Note: the PDK is modified. The flow below ran on IHP SG13G2 with a modified .lib file, in which the cells' delays, pin capacitances and power were randomly rescaled. The results are therefore not those of the original IHP SG13G2. The other PDK files (.lef, .gds, wire RC) are unchanged.

$ cat src/rtl/tiny16_out_uart.sv
// rtl/tiny16_out_uart.sv - UART TX of the tiny16 OUT register as four hex digits plus CR LF on each change
module tiny16_out_uart #(
    parameter int CLKS_PER_BIT = 139
) (
    input  logic        CLK,
    input  logic        RST,
    input  logic [15:0] OUT_IN,
    output logic        TX,
    output logic        BUSY,
    output logic        OVERRUN
);

    typedef enum logic [1:0] {IDLE, START, DATA, STOP} state_t;

    localparam logic [15:0] CNT_LAST = 16'(CLKS_PER_BIT - 1);

    state_t      state_q, state_d;
    logic [15:0] last_q, last_d;
    logic [15:0] pend_q, pend_d;
    logic [15:0] msg_q, msg_d;
    logic [15:0] cnt_q, cnt_d;
    logic [2:0]  byte_q, byte_d;
    logic [2:0]  bit_q, bit_d;
    logic        pend_v_q, pend_v_d;
    logic        tx_q, tx_d;
    logic        busy_q, busy_d;
    logic        overrun_q, overrun_d;
    logic [7:0]  cur_byte;
    logic        change, consume, cnt_wrap;

    function automatic logic [7:0] hex_ascii(input logic [3:0] n);
        return (n < 4'd10) ? (8'h30 + {4'h0, n}) : (8'h37 + {4'h0, n});
    endfunction

    function automatic logic [7:0] msg_byte(input logic [15:0] m, input logic [2:0] idx);
        case (idx)
            3'd0:    return hex_ascii(m[15:12]);
            3'd1:    return hex_ascii(m[11:8]);
            3'd2:    return hex_ascii(m[7:4]);
            3'd3:    return hex_ascii(m[3:0]);
            3'd4:    return 8'h0D;
            default: return 8'h0A;
        endcase
    endfunction

    always_comb begin
        state_d   = state_q;
        last_d    = last_q;
        pend_d    = pend_q;
        pend_v_d  = pend_v_q;
        msg_d     = msg_q;
        cnt_d     = cnt_q;
        byte_d    = byte_q;
        bit_d     = bit_q;
        busy_d    = busy_q;
        overrun_d = overrun_q;
        change    = (OUT_IN != last_q);
        consume   = (state_q == IDLE) && pend_v_q;
        cnt_wrap  = (cnt_q == CNT_LAST);

        case (state_q)
            IDLE: begin
                if (pend_v_q) begin
                    msg_d    = pend_q;
                    pend_v_d = 1'b0;
                    byte_d   = 3'd0;
                    cnt_d    = 16'd0;
                    busy_d   = 1'b1;
                    state_d  = START;
                end
            end
            START: begin
                if (cnt_wrap) begin
                    cnt_d   = 16'd0;
                    bit_d   = 3'd0;
                    state_d = DATA;
                end else begin
                    cnt_d = cnt_q + 16'd1;
                end
            end
            DATA: begin
                if (cnt_wrap) begin
                    cnt_d = 16'd0;
                    if (bit_q == 3'd7) begin
                        state_d = STOP;
                    end else begin
                        bit_d = bit_q + 3'd1;
                    end
                end else begin
                    cnt_d = cnt_q + 16'd1;
                end
            end
            default: begin
                if (cnt_wrap) begin
                    cnt_d = 16'd0;
                    if (byte_q < 3'd5) begin
                        byte_d  = byte_q + 3'd1;
                        state_d = START;
                    end else begin
                        busy_d  = 1'b0;
                        state_d = IDLE;
                    end
                end else begin
                    cnt_d = cnt_q + 16'd1;
                end
            end
        endcase

        // A change wins over consumption; overrun only if the old entry was not taken this cycle
        if (change) begin
            last_d   = OUT_IN;
            pend_d   = OUT_IN;
            pend_v_d = 1'b1;
            if (pend_v_q && !consume) begin
                overrun_d = 1'b1;
            end
        end

        // TX is registered from the next-state view so each bit starts exactly on the counter wrap
        cur_byte = msg_byte(msg_d, byte_d);
        case (state_d)
            START:   tx_d = 1'b0;
            DATA:    tx_d = cur_byte[bit_d];
            default: tx_d = 1'b1;
        endcase
    end

    always_ff @(posedge CLK or negedge RST) begin
        if (!RST) begin
            state_q   <= IDLE;
            last_q    <= 16'h0000;
            pend_q    <= 16'h0000;
            pend_v_q  <= 1'b0;
            msg_q     <= 16'h0000;
            cnt_q     <= 16'd0;
            byte_q    <= 3'd0;
            bit_q     <= 3'd0;
            tx_q      <= 1'b1;
            busy_q    <= 1'b0;
            overrun_q <= 1'b0;
        end else begin
            state_q   <= state_d;
            last_q    <= last_d;
            pend_q    <= pend_d;
            pend_v_q  <= pend_v_d;
            msg_q     <= msg_d;
            cnt_q     <= cnt_d;
            byte_q    <= byte_d;
            bit_q     <= bit_d;
            tx_q      <= tx_d;
            busy_q    <= busy_d;
            overrun_q <= overrun_d;
        end
    end

    assign TX      = tx_q;
    assign BUSY    = busy_q;
    assign OVERRUN = overrun_q;

endmodule

$ cat config.mk
export PLATFORM = ihp-sg13g2
export DESIGN_NAME = tiny16_out_uart
export DESIGN_NICKNAME = d
export VERILOG_FILES = /design/src/rtl/tiny16_out_uart.sv
export SDC_FILE = /design/constraint.sdc
export NUM_CORES = 1
export LEC_CHECK = 0
export BUFFER_PORTS_ARGS = -buffer_cell sg13g2_buf_2
export CAP_MARGIN = 20
export CORE_UTILIZATION = 46
export CTS_CLUSTER_DIAMETER = 200
export DETAILED_ROUTE_END_ITERATION = 10
export LIB_FILES = /design/modified/sg13g2_stdcell_typ_1p20V_25C.lib
export SYNTH_ARGS = -nofsm -noshare
export SYNTH_HDL_FRONTEND = slang
export SYNTH_SLANG_ARGS = --single-unit
$ cat constraint.sdc
create_clock -name CLK -period 2.1 [get_ports CLK]
set_clock_uncertainty 0.2 [all_clocks]
set_input_delay 0.315 -clock CLK [delete_from_list [all_inputs] [get_ports CLK]]
set_output_delay 0.315 -clock CLK [all_outputs]
set_load 0.02 [all_outputs]
$ cat ihp-sg13g2_excerpts/config.mk
# Excerpt of ihp-sg13g2/config.mk
# The design's config.mk overrides what is set with ?=.
export DONT_USE_CELLS += \
sg13g2_lgcp_1 \
sg13g2_sighold \
sg13g2_slgcp_1 \
sg13g2_dfrbp_2
export IO_PLACER_V ?= Metal2
export IO_PLACER_H ?= Metal3
export MIN_ROUTING_LAYER    ?= Metal2
export MAX_ROUTING_LAYER    ?= Metal5
$ cat ihp-sg13g2_excerpts/tech.lef
# Excerpt of ihp-sg13g2/lef/sg13g2_tech.lef
LAYER Metal1
  TYPE ROUTING ;
  DIRECTION HORIZONTAL ;
  PITCH 0.42 ;
  WIDTH 0.16 ;
END Metal1
LAYER Metal2
  TYPE ROUTING ;
  DIRECTION VERTICAL ;
  PITCH 0.48 ;
  WIDTH 0.20 ;
END Metal2
LAYER Metal3
  TYPE ROUTING ;
  DIRECTION HORIZONTAL ;
  PITCH 0.42 ;
  WIDTH 0.20 ;
END Metal3
LAYER Metal4
  TYPE ROUTING ;
  DIRECTION VERTICAL ;
  PITCH 0.48 ;
  WIDTH 0.20 ;
END Metal4
LAYER Metal5
  TYPE ROUTING ;
  DIRECTION HORIZONTAL ;
  PITCH 0.42 ;
  WIDTH 0.20 ;
END Metal5
# Excerpt of ihp-sg13g2/lef/sg13g2_stdcell.lef
SITE CoreSite
  CLASS CORE ;
  SIZE 0.48 BY 3.78 ;
END CoreSite
$ cat ihp-sg13g2_excerpts/setRC.tcl
# Excerpt of ihp-sg13g2/setRC.tcl
# kohm/um and pF/um, for estimates until the routed wires are extracted.
set_layer_rc -layer Metal2 -resistance 2.53519E-03 -capacitance 1.69121E-04
set_layer_rc -layer Metal3 -resistance 1.54329E-03 -capacitance 1.82832E-04
set_layer_rc -layer Metal4 -resistance 6.31424E-04 -capacitance 1.66454E-04
set_layer_rc -layer Metal5 -resistance 6.84051E-04 -capacitance 8.57431E-05
set_wire_rc -signal -resistance 2.07259E-03 -capacitance 1.73072E-04
set_wire_rc -clock -resistance 2.48603E-03 -capacitance 1.44812E-04
$ cat ihp-sg13g2_excerpts/modified/cells.lib
/* modified .lib (not the original values) */
/* Excerpt of the modified library that the flow read. Cells: for some kinds of gate, the type with
   the most total area after synthesis. It also covers part of the worst setup path after synthesis.
   Delay tables are given for some arcs of that path, cut to the rows and columns near its slews and
   loads. Where several tables fit an arc's edges, the slowest sets its delay; tables that set no
   delay on this path are left out. The other tables are samples, cut to their first index points.
   Other cells, attributes and tables are omitted. */
/* /design/modified/sg13g2_stdcell_typ_1p20V_25C.lib (modified) */
library (sg13g2_stdcell_typ_1p20V_25C) {
  delay_model : table_lookup;
  capacitive_load_unit (1,pf);
  leakage_power_unit : "1pW";
  time_unit : "1ns";
  voltage_unit : "1V";
  nom_voltage : 1.2;
  power_lut_template (POWER_7x7ds1) {
    variable_1 : input_transition_time;
    variable_2 : total_output_net_capacitance;
  }
  lu_table_template (TIMING_DELAY_7x7ds1) {
    variable_1 : input_net_transition;
    variable_2 : total_output_net_capacitance;
  }
  power_lut_template (passive_POWER_7x1ds1) {
    variable_1 : input_transition_time;
  }
  cell (sg13g2_a21oi_1) {
    area : 9.072;
    cell_leakage_power : 104.174;
    pin (Y) {
      direction : "output";
      function : "!((A1*A2)+B1)";
    }
    pin (A1) {
      direction : "input";
      capacitance : 0.00289336;
    }
    pin (A2) {
      direction : "input";
      capacitance : 0.00292751;
    }
    pin (B1) {
      direction : "input";
      capacitance : 0.00276316;
    }
  }
  cell (sg13g2_a22oi_1) {
    area : 10.8486;
    pin (Y) {
      direction : "output";
      function : "!((A1*A2)+(B1*B2))";
      timing () {
        related_pin : "A1";
        timing_sense : negative_unate;
        timing_type : combinational;
        when : "(A2 * B1)";
        cell_rise (TIMING_DELAY_7x7ds1) {
          index_1 ("0.0186, 0.0966");
          index_2 ("0.001, 0.0234");
          values ( \
            "0.0470455, 0.161429", \
            "0.0713644, 0.190405" \
          );
        }
      }
    }
    pin (A1) {
      direction : "input";
      capacitance : 0.00297947;
    }
    pin (A2) {
      direction : "input";
      capacitance : 0.00297186;
    }
    pin (B1) {
      direction : "input";
      capacitance : 0.00291636;
    }
    pin (B2) {
      direction : "input";
      capacitance : 0.00289477;
    }
  }
  cell (sg13g2_and2_1) {
    area : 9.072;
    cell_leakage_power : 170.636;
    pin (X) {
      direction : "output";
      function : "(A*B)";
      timing () {
        related_pin : "A";
        timing_sense : positive_unate;
        timing_type : combinational;
        cell_rise (TIMING_DELAY_7x7ds1) {
          index_1 ("0.0186, 0.0966, 0.174");
          index_2 ("0.001, 0.0234, 0.039");
          values ( \
            "0.0556899, 0.113469, 0.150179", \
            "0.0827292, 0.141326, 0.177972", \
            "0.100473, 0.159764, 0.1966" \
          );
        }
      }
    }
    pin (A) {
      direction : "input";
      capacitance : 0.00254256;
    }
    pin (B) {
      direction : "input";
      capacitance : 0.00253612;
    }
  }
  cell (sg13g2_buf_1) {
    area : 7.2576;
    cell_leakage_power : 78.3251;
    pin (X) {
      direction : "output";
      function : "A";
      timing () {
        related_pin : "A";
        timing_sense : positive_unate;
        timing_type : combinational;
        cell_rise (TIMING_DELAY_7x7ds1) {
          index_1 ("0.0186, 0.0966, 0.174");
          index_2 ("0.001, 0.0234");
          values ( \
            "0.054174, 0.125693", \
            "0.090442, 0.162659", \
            "0.113129, 0.186149" \
          );
        }
      }
    }
    pin (A) {
      direction : "input";
      capacitance : 0.00262553;
    }
  }
  cell (sg13g2_dfrbpq_1) {
    area : 48.9888;
    cell_leakage_power : 536.042;
    pin (Q) {
      direction : "output";
      function : "IQ";
      timing () {
        related_pin : "CLK";
        timing_sense : non_unate;
        timing_type : rising_edge;
        cell_rise (TIMING_DELAY_7x7ds1) {
          index_1 ("0.0186, 0.0966");
          index_2 ("0.001, 0.0234");
          values ( \
            "0.167254, 0.237065", \
            "0.207455, 0.277881" \
          );
        }
      }
    }
    pin (CLK) {
      direction : "input";
      capacitance : 0.00282507;
      internal_power () {
        rise_power (passive_POWER_7x1ds1) {
          index_1 ("0.0186, 0.0966, 0.174");
          values ( \
            "0.00695948, 0.00671611, 0.00673275" \
          );
        }
      }
    }
    pin (D) {
      direction : "input";
      capacitance : 0.00144801;
    }
    pin (RESET_B) {
      direction : "input";
      capacitance : 0.00518839;
    }
    ff (IQ,IQN) {
      clear : "RESET_B'";
      clocked_on : "CLK";
      next_state : "D";
    }
  }
  cell (sg13g2_inv_1) {
    area : 5.4432;
    cell_leakage_power : 36.5419;
    pin (Y) {
      direction : "output";
      function : "!(A)";
      timing () {
        related_pin : "A";
        timing_sense : negative_unate;
        timing_type : combinational;
        cell_rise (TIMING_DELAY_7x7ds1) {
          index_1 ("0.0186, 0.0966");
          index_2 ("0.001, 0.0234, 0.039");
          values ( \
            "0.0228268, 0.0942356, 0.142232", \
            "0.0442151, 0.141391, 0.1913" \
          );
        }
      }
    }
    pin (A) {
      direction : "input";
      capacitance : 0.00344094;
    }
  }
  cell (sg13g2_mux2_1) {
    area : 18.144;
    cell_leakage_power : 295.607;
    pin (X) {
      direction : "output";
      function : "(!S*A0)+(S*A1)";
      internal_power () {
        related_pin : "S";
        rise_power (POWER_7x7ds1) {
          index_1 ("0.0186, 0.0966");
          index_2 ("0.001, 0.0234, 0.039");
          values ( \
            "0.00471992, 0.00491783, 0.00493213", \
            "0.00467242, 0.0048603, 0.00489067" \
          );
        }
      }
    }
    pin (A0) {
      direction : "input";
      capacitance : 0.00275274;
    }
    pin (A1) {
      direction : "input";
      capacitance : 0.00285576;
    }
    pin (S) {
      direction : "input";
      capacitance : 0.00499981;
    }
  }
  cell (sg13g2_mux2_2) {
    area : 19.9584;
    pin (X) {
      direction : "output";
      function : "(!S*A0)+(S*A1)";
      timing () {
        related_pin : "S";
        timing_sense : negative_unate;
        timing_type : combinational;
        when : "(A0 * !A1)";
        cell_fall (TIMING_DELAY_7x7ds1) {
          index_1 ("0.0186, 0.0966, 0.174");
          index_2 ("0.001, 0.0468, 0.078");
          values ( \
            "0.134366, 0.200385, 0.232336", \
            "0.162386, 0.228617, 0.260403", \
            "0.180284, 0.246352, 0.278278" \
          );
        }
      }
    }
    pin (A0) {
      direction : "input";
      capacitance : 0.00274436;
    }
    pin (A1) {
      direction : "input";
      capacitance : 0.00284652;
    }
    pin (S) {
      direction : "input";
      capacitance : 0.00499176;
    }
  }
  cell (sg13g2_nand3_1) {
    area : 9.072;
    cell_leakage_power : 87.1848;
    pin (Y) {
      direction : "output";
      function : "!(A*B*C)";
    }
    pin (A) {
      direction : "input";
      capacitance : 0.00313895;
    }
    pin (B) {
      direction : "input";
      capacitance : 0.00328034;
    }
    pin (C) {
      direction : "input";
      capacitance : 0.0032473;
    }
  }
  cell (sg13g2_nand4_1) {
    area : 10.8864;
    pin (Y) {
      direction : "output";
      function : "!(A*B*C*D)";
      timing () {
        related_pin : "B";
        timing_sense : negative_unate;
        timing_type : combinational;
        cell_fall (TIMING_DELAY_7x7ds1) {
          index_1 ("0.0186, 0.0966");
          index_2 ("0.001, 0.0234");
          values ( \
            "0.0427339, 0.149519", \
            "0.0582627, 0.168735" \
          );
        }
      }
    }
    pin (A) {
      direction : "input";
      capacitance : 0.00312942;
    }
    pin (B) {
      direction : "input";
      capacitance : 0.00328127;
    }
    pin (C) {
      direction : "input";
      capacitance : 0.00330169;
    }
    pin (D) {
      direction : "input";
      capacitance : 0.00326928;
    }
  }
  cell (sg13g2_nor2_1) {
    area : 7.2576;
    cell_leakage_power : 59.7049;
    pin (Y) {
      direction : "output";
      function : "!(A+B)";
      timing () {
        related_pin : "B";
        timing_sense : negative_unate;
        timing_type : combinational;
        cell_fall (TIMING_DELAY_7x7ds1) {
          index_1 ("0.0186, 0.0966");
          index_2 ("0.001, 0.0234");
          values ( \
            "0.0210612, 0.070791", \
            "0.0414686, 0.11499" \
          );
        }
      }
    }
    pin (A) {
      direction : "input";
      capacitance : 0.00410492;
    }
    pin (B) {
      direction : "input";
      capacitance : 0.00394073;
    }
  }
  cell (sg13g2_o21ai_1) {
    area : 9.072;
    cell_leakage_power : 135.505;
    pin (Y) {
      direction : "output";
      function : "!((A1+A2)*B1)";
      timing () {
        related_pin : "A1";
        timing_sense : negative_unate;
        timing_type : combinational;
        cell_fall (TIMING_DELAY_7x7ds1) {
          index_1 ("0.0186, 0.0966, 0.174");
          index_2 ("0.001, 0.0234");
          values ( \
            "0.0384644, 0.117349", \
            "0.0607661, 0.146541", \
            "0.0746054, 0.171227" \
          );
        }
      }
      internal_power () {
        related_pin : "B1";
        rise_power (POWER_7x7ds1) {
          index_1 ("0.0186, 0.0966");
          index_2 ("0.001, 0.0234");
          values ( \
            "0.00101842, 0.00132726", \
            "0.000926194, 0.00118532" \
          );
        }
      }
    }
    pin (A1) {
      direction : "input";
      capacitance : 0.00354013;
    }
    pin (A2) {
      direction : "input";
      capacitance : 0.00350763;
    }
    pin (B1) {
      direction : "input";
      capacitance : 0.00337011;
    }
  }
  cell (sg13g2_or3_1) {
    area : 12.7008;
    cell_leakage_power : 103.635;
    pin (X) {
      direction : "output";
      function : "(A+B+C)";
      timing () {
        related_pin : "A";
        timing_sense : positive_unate;
        timing_type : combinational;
        cell_rise (TIMING_DELAY_7x7ds1) {
          index_1 ("0.0186, 0.0966");
          index_2 ("0.001, 0.0234");
          values ( \
            "0.0542274, 0.111045", \
            "0.0885713, 0.145721" \
          );
        }
      }
    }
    pin (A) {
      direction : "input";
      capacitance : 0.00306119;
    }
    pin (B) {
      direction : "input";
      capacitance : 0.0029826;
    }
    pin (C) {
      direction : "input";
      capacitance : 0.00283563;
    }
  }
  cell (sg13g2_xnor2_1) {
    area : 14.5152;
    cell_leakage_power : 200.61;
    pin (Y) {
      direction : "output";
      function : "!(A^B)";
      timing () {
        related_pin : "A";
        timing_sense : non_unate;
        timing_type : combinational;
        cell_rise (TIMING_DELAY_7x7ds1) {
          index_1 ("0.0186, 0.0966");
          index_2 ("0.001, 0.0234");
          values ( \
            "0.0353575, 0.12117", \
            "0.0532596, 0.142079" \
          );
        }
      }
    }
    pin (A) {
      direction : "input";
      capacitance : 0.00550935;
    }
    pin (B) {
      direction : "input";
      capacitance : 0.00498654;
    }
  }
}
The following results are with the modified .lib, not the original.
# Yosys cells after proc, flatten, opt, wreduce, memory -nomap -nowiden
# Index checks and enable logic that the tools add are counted.
# W data, S select, Z words.
[word_totals]
register_bits = 60
inputBits = 18
out_inout_bits = 3
elab_cells = 85
[classes]
addsub = 11
order_cmp = 6
eq_ne = 13
mux = 34
bitwise = 1
n_reduce_logical = 10
[ops]
columns = ["operator", "count"]
rows = [
  ["$mux W16", 5],
  ["$add A6 B4 Y7 const A", 8],
  ["$pmux W7 S5", 1],
  ["$mux W7", 4],
  ["$mux W3", 6],
  ["$add A16 B1 Y16 const B", 1],
  ["$eq A16 B8 Y1 const B", 1],
  ["$lt A4 B4 Y1 const B", 4],
  ["$ne A16 B16 Y1", 1],
  ["$pmux W3 S2", 2],
  ["$mux W2", 5],
  ["$mux W1", 7],
  ["$add A3 B1 Y3 const B", 2],
  ["$eq A3 B2 Y1 const B", 2],
  ["$eq A3 B3 Y1 const B", 2],
  ["$pmux W2 S3", 1],
  ["$eq A2 B1 Y1 const B", 2],
  ["$eq A2 B2 Y1 const B", 2],
  ["$lt A3 B4 Y1 const B", 1],
  ["$ne A2 B2 Y1 const B", 2],
  ["$pmux W1 S2", 2],
  ["$reduce_and A4 Y1", 1],
  ["$reduce_bool A2 Y1", 2],
  ["$bmux W1 S3", 1],
  ["other kinds (9)", 10],
]

# Logic depth before layout (Yosys ltp)
[logic_depth]
word_depth = 9
mapped_depth = 11
depth_no_buf = 9

# Worst setup path before layout
# OpenSTA, ideal clock, no wires.
[synth_path]
kind = "register to register"
from = "reg cnt_q[1]"
to = "reg tx_q (netlist: TX)"
setup_ps = 133
arrival_ps = 1219
t_required_ps = 1767
setup_slack_ps = 547
stages_incl_launch_ff = 10
path_buffers = 0
synth_period_minus_slack_ps = 1553
path_cell_list = "dfrbpq_1 -> nor2b_2 -> nand4_1 -> nor3_2 -> mux2_2 -> nand2_1 -> nor2_1 -> nor4_1 -> o21ai_1 -> a22oi_1"
[synth_between]
elab_chain_cells = 8
elab_cells_between_ends = 21
cone_classes = "eq/ne: 7; mux: 13; reduce/logical: 1"
[synth_lines]
columns = ["item", "line_no", "source"]
rows = [
  ["start, declared", "21", "logic [15:0] cnt_q, cnt_d;"],
  ["start signal, assigned", "147", "cnt_q <= cnt_d;"],
  ["$eq A16 B8 Y1 (*)", "59", "cnt_wrap = (cnt_q == CNT_LAST);"],
  ["$mux W3", "94", "if (cnt_wrap) begin"],
  ["$pmux W3 S2", "61", "case (state_q)"],
  ["$eq A3 B3 Y1, or another cell as far along", "36", "case (idx)"],
  ["$pmux W7 S5", "36", ""],
  ["$bmux W1 S3", "123", "DATA: tx_d = cur_byte[bit_d];"],
  ["$mux W1 (not written as such)", "123", ""],
  ["$pmux W1 S2 (*)", "121", "case (state_d)"],
  ["end signal, assigned", "150", "tx_q <= tx_d;"],
  ["end, declared", "25", "logic tx_q, tx_d;"],
]
# Every way passes the cells marked *; elsewhere a longest branch is shown, timed or not. The select of a mux whose other input is x is not followed.
# A chain may end at the register's enable or synchronous reset.

# Worst setup path after layout
[layout_path]
from = "reg state_q[0]"
to = "reg tx_q (netlist: TX)"
[layout_between]
elab_chain_cells = 8
elab_cells_between_ends = 40
cone_classes = "add/sub: 8; order compare: 4; eq/ne: 8; mux: 17; reduce/logical: 3"
[layout_lines]
columns = ["item", "line_no", "source"]
rows = [
  ["start, declared", "17", "state_t state_q, state_d;"],
  ["start signal, assigned", "142", "state_q <= state_d;"],
  ["$logic_not A2 Y1 (*)", "61", ""],
  ["$mux W16 (*)", "61", ""],
  ["net msg_d[7]", "20", "logic [15:0] msg_q, msg_d;"],
  ["$add A6 B4 Y7 or $lt A4 B4 Y1 (tied branches)", "32", "return (n < 4'd10) ? (8'h30 + {4'h0, n}) : (8'h37 + {4'h0, n});"],
  ["$mux W7 (*)", "32", ""],
  ["$pmux W7 S5 (*)", "36", ""],
  ["$bmux W1 S3 (*)", "123", ""],
  ["$mux W1 (not written as such) (*)", "123", ""],
  ["$pmux W1 S2 (*)", "121", ""],
]
# Mark *: on every way through the listed nets, which the timed path passes. The rest lies on a longest branch. The select of a mux whose other input is x is not followed.

# The excerpt's cells in the synthesized netlist
[synth_cells_by_type]
columns = ["lib_cell", "count", "total_area_um2"]
rows = [
  ["dfrbpq_1", 60, 2939.3],
  ["mux2_1", 23, 417.3],
  ["o21ai_1", 38, 344.7],
  ["xnor2_1", 17, 246.8],
  ["nand3_1", 27, 244.9],
  ["nand4_1", 15, 163.3],
  ["buf_1", 18, 130.6],
  ["nor2_1", 15, 108.9],
  ["a21oi_1", 11, 99.8],
  ["inv_1", 13, 70.8],
  ["mux2_2", 3, 59.9],
  ["and2_1", 6, 54.4],
  ["a22oi_1", 5, 54.2],
  ["or3_1", 4, 50.8],
  ["types not in the excerpt (23)", 98, 1072.3],
  ["total", 353, 6058.1],
]

# Cell delays on the worst setup path before layout
# OpenSTA, ideal clock, no wires.
[synth_path_start]
kind = "register to register"
launch_clock_arrival_ns = 0.0000
[synth_arcs]
columns = ["lib_cell", "arc", "edge_in_out", "in_slew_ns", "fanout", "load_cap_pF", "arc_delay_ns", "out_arrival_ns"]
rows = [
  ["dfrbpq_1", "CLK -> Q", "rise -> rise", 0.0000, 6, 0.0194, 0.2148, 0.2148],
  ["nor2b_2", "B_N -> Y", "rise -> rise", 0.0937, 3, 0.0093, 0.1342, 0.3490],
  ["nand4_1", "B -> Y", "rise -> fall", 0.0615, 4, 0.0200, 0.1438, 0.4927],
  ["nor3_2", "A -> Y", "fall -> rise", 0.1507, 5, 0.0202, 0.1864, 0.6792],
  ["mux2_2", "S -> X", "rise -> fall", 0.1601, 4, 0.0126, 0.1938, 0.8730],
  ["nand2_1", "B -> Y", "fall -> rise", 0.0429, 3, 0.0106, 0.0385, 0.9115],
  ["nor2_1", "B -> Y", "rise -> fall", 0.0418, 1, 0.0041, 0.0350, 0.9464],
  ["nor4_1", "A -> Y", "fall -> rise", 0.0272, 1, 0.0036, 0.1441, 1.0905],
  ["o21ai_1", "A1 -> Y", "rise -> fall", 0.1199, 1, 0.0030, 0.0729, 1.1634],
  ["a22oi_1", "A1 -> Y", "fall -> rise", 0.0405, 1, 0.0014, 0.0561, 1.2195],
]
[synth_capture]
arrival_ns = 1.2195
t_required_ns = 1.7666
setup_slack_ns = 0.5471

The following results are with the modified .lib, not the original.
==> flow_metrics.tcl <==
set metrics [dict create \
    drv_fanout 1 \
    nets 420 \
    reg2reg_depth 10 \
    grt_overflow 0 \
    crit_chain "nor2_2 > and2_1 > buf_2 > mux2_1 > nand3_1 > xor2_1 > nor2_1 > nor4_1 > o21ai_1 > a22oi_1" \
    h-tree-depth 4 \
    cp.required_ns 2.16 \
    timing.hold.ws_ns 0.02504 \
    cp-startpoint "state_q[0]" \
    postCtsHoldBufs 16 \
    cts.sinks 60 \
    root_buffer "buf_4" \
    r2r-start "state_q[0]" \
    crit_slowest_cell "dfrbpq_1" \
    syn_avg_cell_area_um2 17.16 \
    fin_tns_setup_ns 0 \
    placementRows 29 \
    drc 0 \
    maxCapViolCount 0 \
    wl_metal3_um 4659 \
    avgViaCountPerCell 6.438 \
    grt_pass1_wl_um 16800 \
    setup_viol 0 \
    postLayoutCoreUtil 0.5456 \
    reg2reg_to "TX" \
    chipHeight_um 149.8 \
    synth_cell_types 37 \
    antenna_left 0 \
    drive_above_1_share 0.1609 \
    critPathKind "reg2reg" \
    cp_slowest_stage_delay_ns 0.26 \
    fillers 698 \
    instances_no_fill 404 \
    gp_congestion 0.4751 \
    timing.final.crit_share 0.8716 \
    outcome "finished, violations left" \
    violations "max-fanout violations" \
    cp_num_buf_inv 1 \
    wl_metal4_um 110 \
    postSynthCellCount 353 \
    die_area_um2 22430 \
    cts-buffers-inserted 17 \
    fmax_mhz 546.4 \
    hold_violations 0 \
    wirelength_um 10090 \
    initial_core_util 0.4838 \
    synth_nets 371 \
    slew_headroom 0.8841 \
    p_leak_nw 376.9 \
    hpwlAfterDp_um 7624 \
    grt_pass1_vias 2806 \
    arrival_ns 1.89 \
    hp-class "in2async" \
    seq_area_frac_synth 0.4852 \
    worst_pin_slew_ns 0.2907 \
    io_pins 21 \
    placed_cells 367 \
    insertion_delay_ns 0.39 \
    cts_resized 0 \
    reg2reg_slack_ns 0.27 \
    power.density_nw_per_um2 287.9 \
    metal2_length_um 5323 \
    drt_iter0_markers 125 \
    cts_tree "done" \
    grt.total_usage 0.06635 \
    cp-end-kind "register" \
    rsz0062_at_grt "false" \
    synthFlopType "dfrbpq_1" \
    grt_start_max_net_pins 17 \
    io_buffer_count 20 \
    critPathMaxFanout 8 \
    syn2layout_area_growth_pct 12.79 \
    core_area_um2 12520 \
    vias 2601 \
    cts_setup_buffers 0 \
    finalCriticalPeriod_ns 1.830 \
    clk_pin_slew_ns 0.04 \
    die_w_um 149.8 \
    first_pass_iters 4 \
    ys_seq_elements 60 \
    syn_area_um2 6058 \
    peakVddDrop_mv 3.803 \
    wl_per_cell_um 24.98 \
    final-max-slew-violation-count 0 \
    start_kind "register" \
    critPathTopFamily "simple AND/OR/NAND/NOR gates" \
    antenna_found_initial 0 \
    clock_path_buffers 2 \
    taps 0 \
    n_antenna_cell 0 \
    synth_warnings 1 \
]
placed cells by master (no fill, tap or decap), types with 6 or more instances in the layout:
| master | synthesis | final |
|---|---|---|
| a21o_1 | 7 | 7 |
| a21oi_1 | 11 | 11 |
| and2_1 | 6 | 6 |
| buf_1 | 18 | 14 |
| buf_2 | 1 | 27 |
| buf_8 | 3 | 16 |
| dfrbpq_1 | 60 | 60 |
| dlygate4sd3_1 | 0 | 16 |
| inv_1 | 13 | 13 |
| mux2_1 | 23 | 23 |
| nand2_1 | 24 | 24 |
| nand2b_1 | 15 | 15 |
| nand3_1 | 27 | 27 |
| nand4_1 | 15 | 15 |
| nor2_1 | 15 | 15 |
| nor2b_1 | 8 | 8 |
| o21ai_1 | 38 | 38 |
| xnor2_1 | 17 | 17 |
flip-flops by register name (all words and copies together) (netlist names):
name      cells
OVERRUN       1
cnt_q        16
state_q       2
bit_q         3
pend_v_q      1
byte_q        3
pend_q       16
BUSY          1
msg_q        16
TX            1
how the worst max path moves through the flow:
| stage | to | slack, ns | depth (start not counted) |
|---|---|---|---|
| 3_3_place_gp | TX | 0.36 | 10 |
| 4_1_cts | TX | 0.27 | 10 |
| 3_5_place_dp | TX | 0.28 | 10 |
| 2_1_floorplan | TX | 0.55 | 9 |
| 5_1_grt | TX | 0.15 | 10 |
| 6_report | TX | 0.27 | 10 |
cells by family (layout without fill, tap and decap cells):
kind of cell    Yosys count  in the layout  share of synthesized area
flops                    60             60                     0.4852
simple gates            147            147                     0.2351
xor+xnor                 22             22                    0.05271
mux                      26             26                    0.07877
buf+inv                  36             87                    0.04882
compound gates           62             62                    0.09940
metal layers:
layer	vias up	GRT usage	share of wire
Metal5	-	0	0
Metal4	0	0	0.011
Metal3	29	0.1092	0.46
Metal2	1198	0.1618	0.53
Metal1	1374	-	-
area by class of cell:
class                      instances  area, um2  share of cell area
sequential                        60       2939              0.4302
clock buffer                      21      428.2             0.06267
inverter                          13      70.76             0.01036
multi-input combinational        257       2823              0.4132
timing repair buffer              53      571.5             0.08364
power by group:
group	internal, mW	total (mW)	switching, mW
combinational	0.0435	0.0972	0.0537
clock	0.546	0.888	0.341
sequential	0.966	0.982	0.0159
cells in the mapped netlist, types with 3 or more instances:
| cell type | number | area share |
|---|---|---|
| inv_1 | 13 | 0.012 |
| mux2_1 | 23 | 0.069 |
| mux2_2 | 3 | 0.0099 |
| a21o_1 | 7 | 0.015 |
| and3_1 | 3 | 0.0063 |
| dfrbpq_1 | 60 | 0.49 |
| xnor2_1 | 17 | 0.041 |
| nor2b_1 | 8 | 0.012 |
| o21ai_1 | 38 | 0.057 |
| nor2_2 | 3 | 0.0054 |
| buf_8 | 3 | 0.012 |
| a21oi_1 | 11 | 0.016 |
| and3_2 | 3 | 0.0063 |
| a22oi_1 | 5 | 0.0090 |
| nand3_1 | 27 | 0.040 |
| xor2_1 | 5 | 0.012 |
| nor3_1 | 4 | 0.0060 |
| nand2_1 | 24 | 0.029 |
| buf_1 | 18 | 0.022 |
| nand2b_1 | 15 | 0.022 |
| or2_1 | 3 | 0.0045 |
| and2_1 | 6 | 0.0090 |
| or3_1 | 4 | 0.0084 |
| nor4_2 | 3 | 0.011 |
| nand4_1 | 15 | 0.027 |
| nor4_1 | 4 | 0.0072 |
| nor2_1 | 15 | 0.018 |
stage by stage:
step | total power [mW] | worst slack, ns | area [um2]
global placement | 1.070 | 0.3588 | 6144
detailed placement | 1.072 | 0.2765 | 6144
global route | 2.054 | 0.1497 | 6833
CTS | 1.983 | 0.2713 | 6833
finish | 1.967 | 0.2697 | 6833
floorplan | 1.030 | 0.5471 | 6058
(Power assumes the default switching activity.)
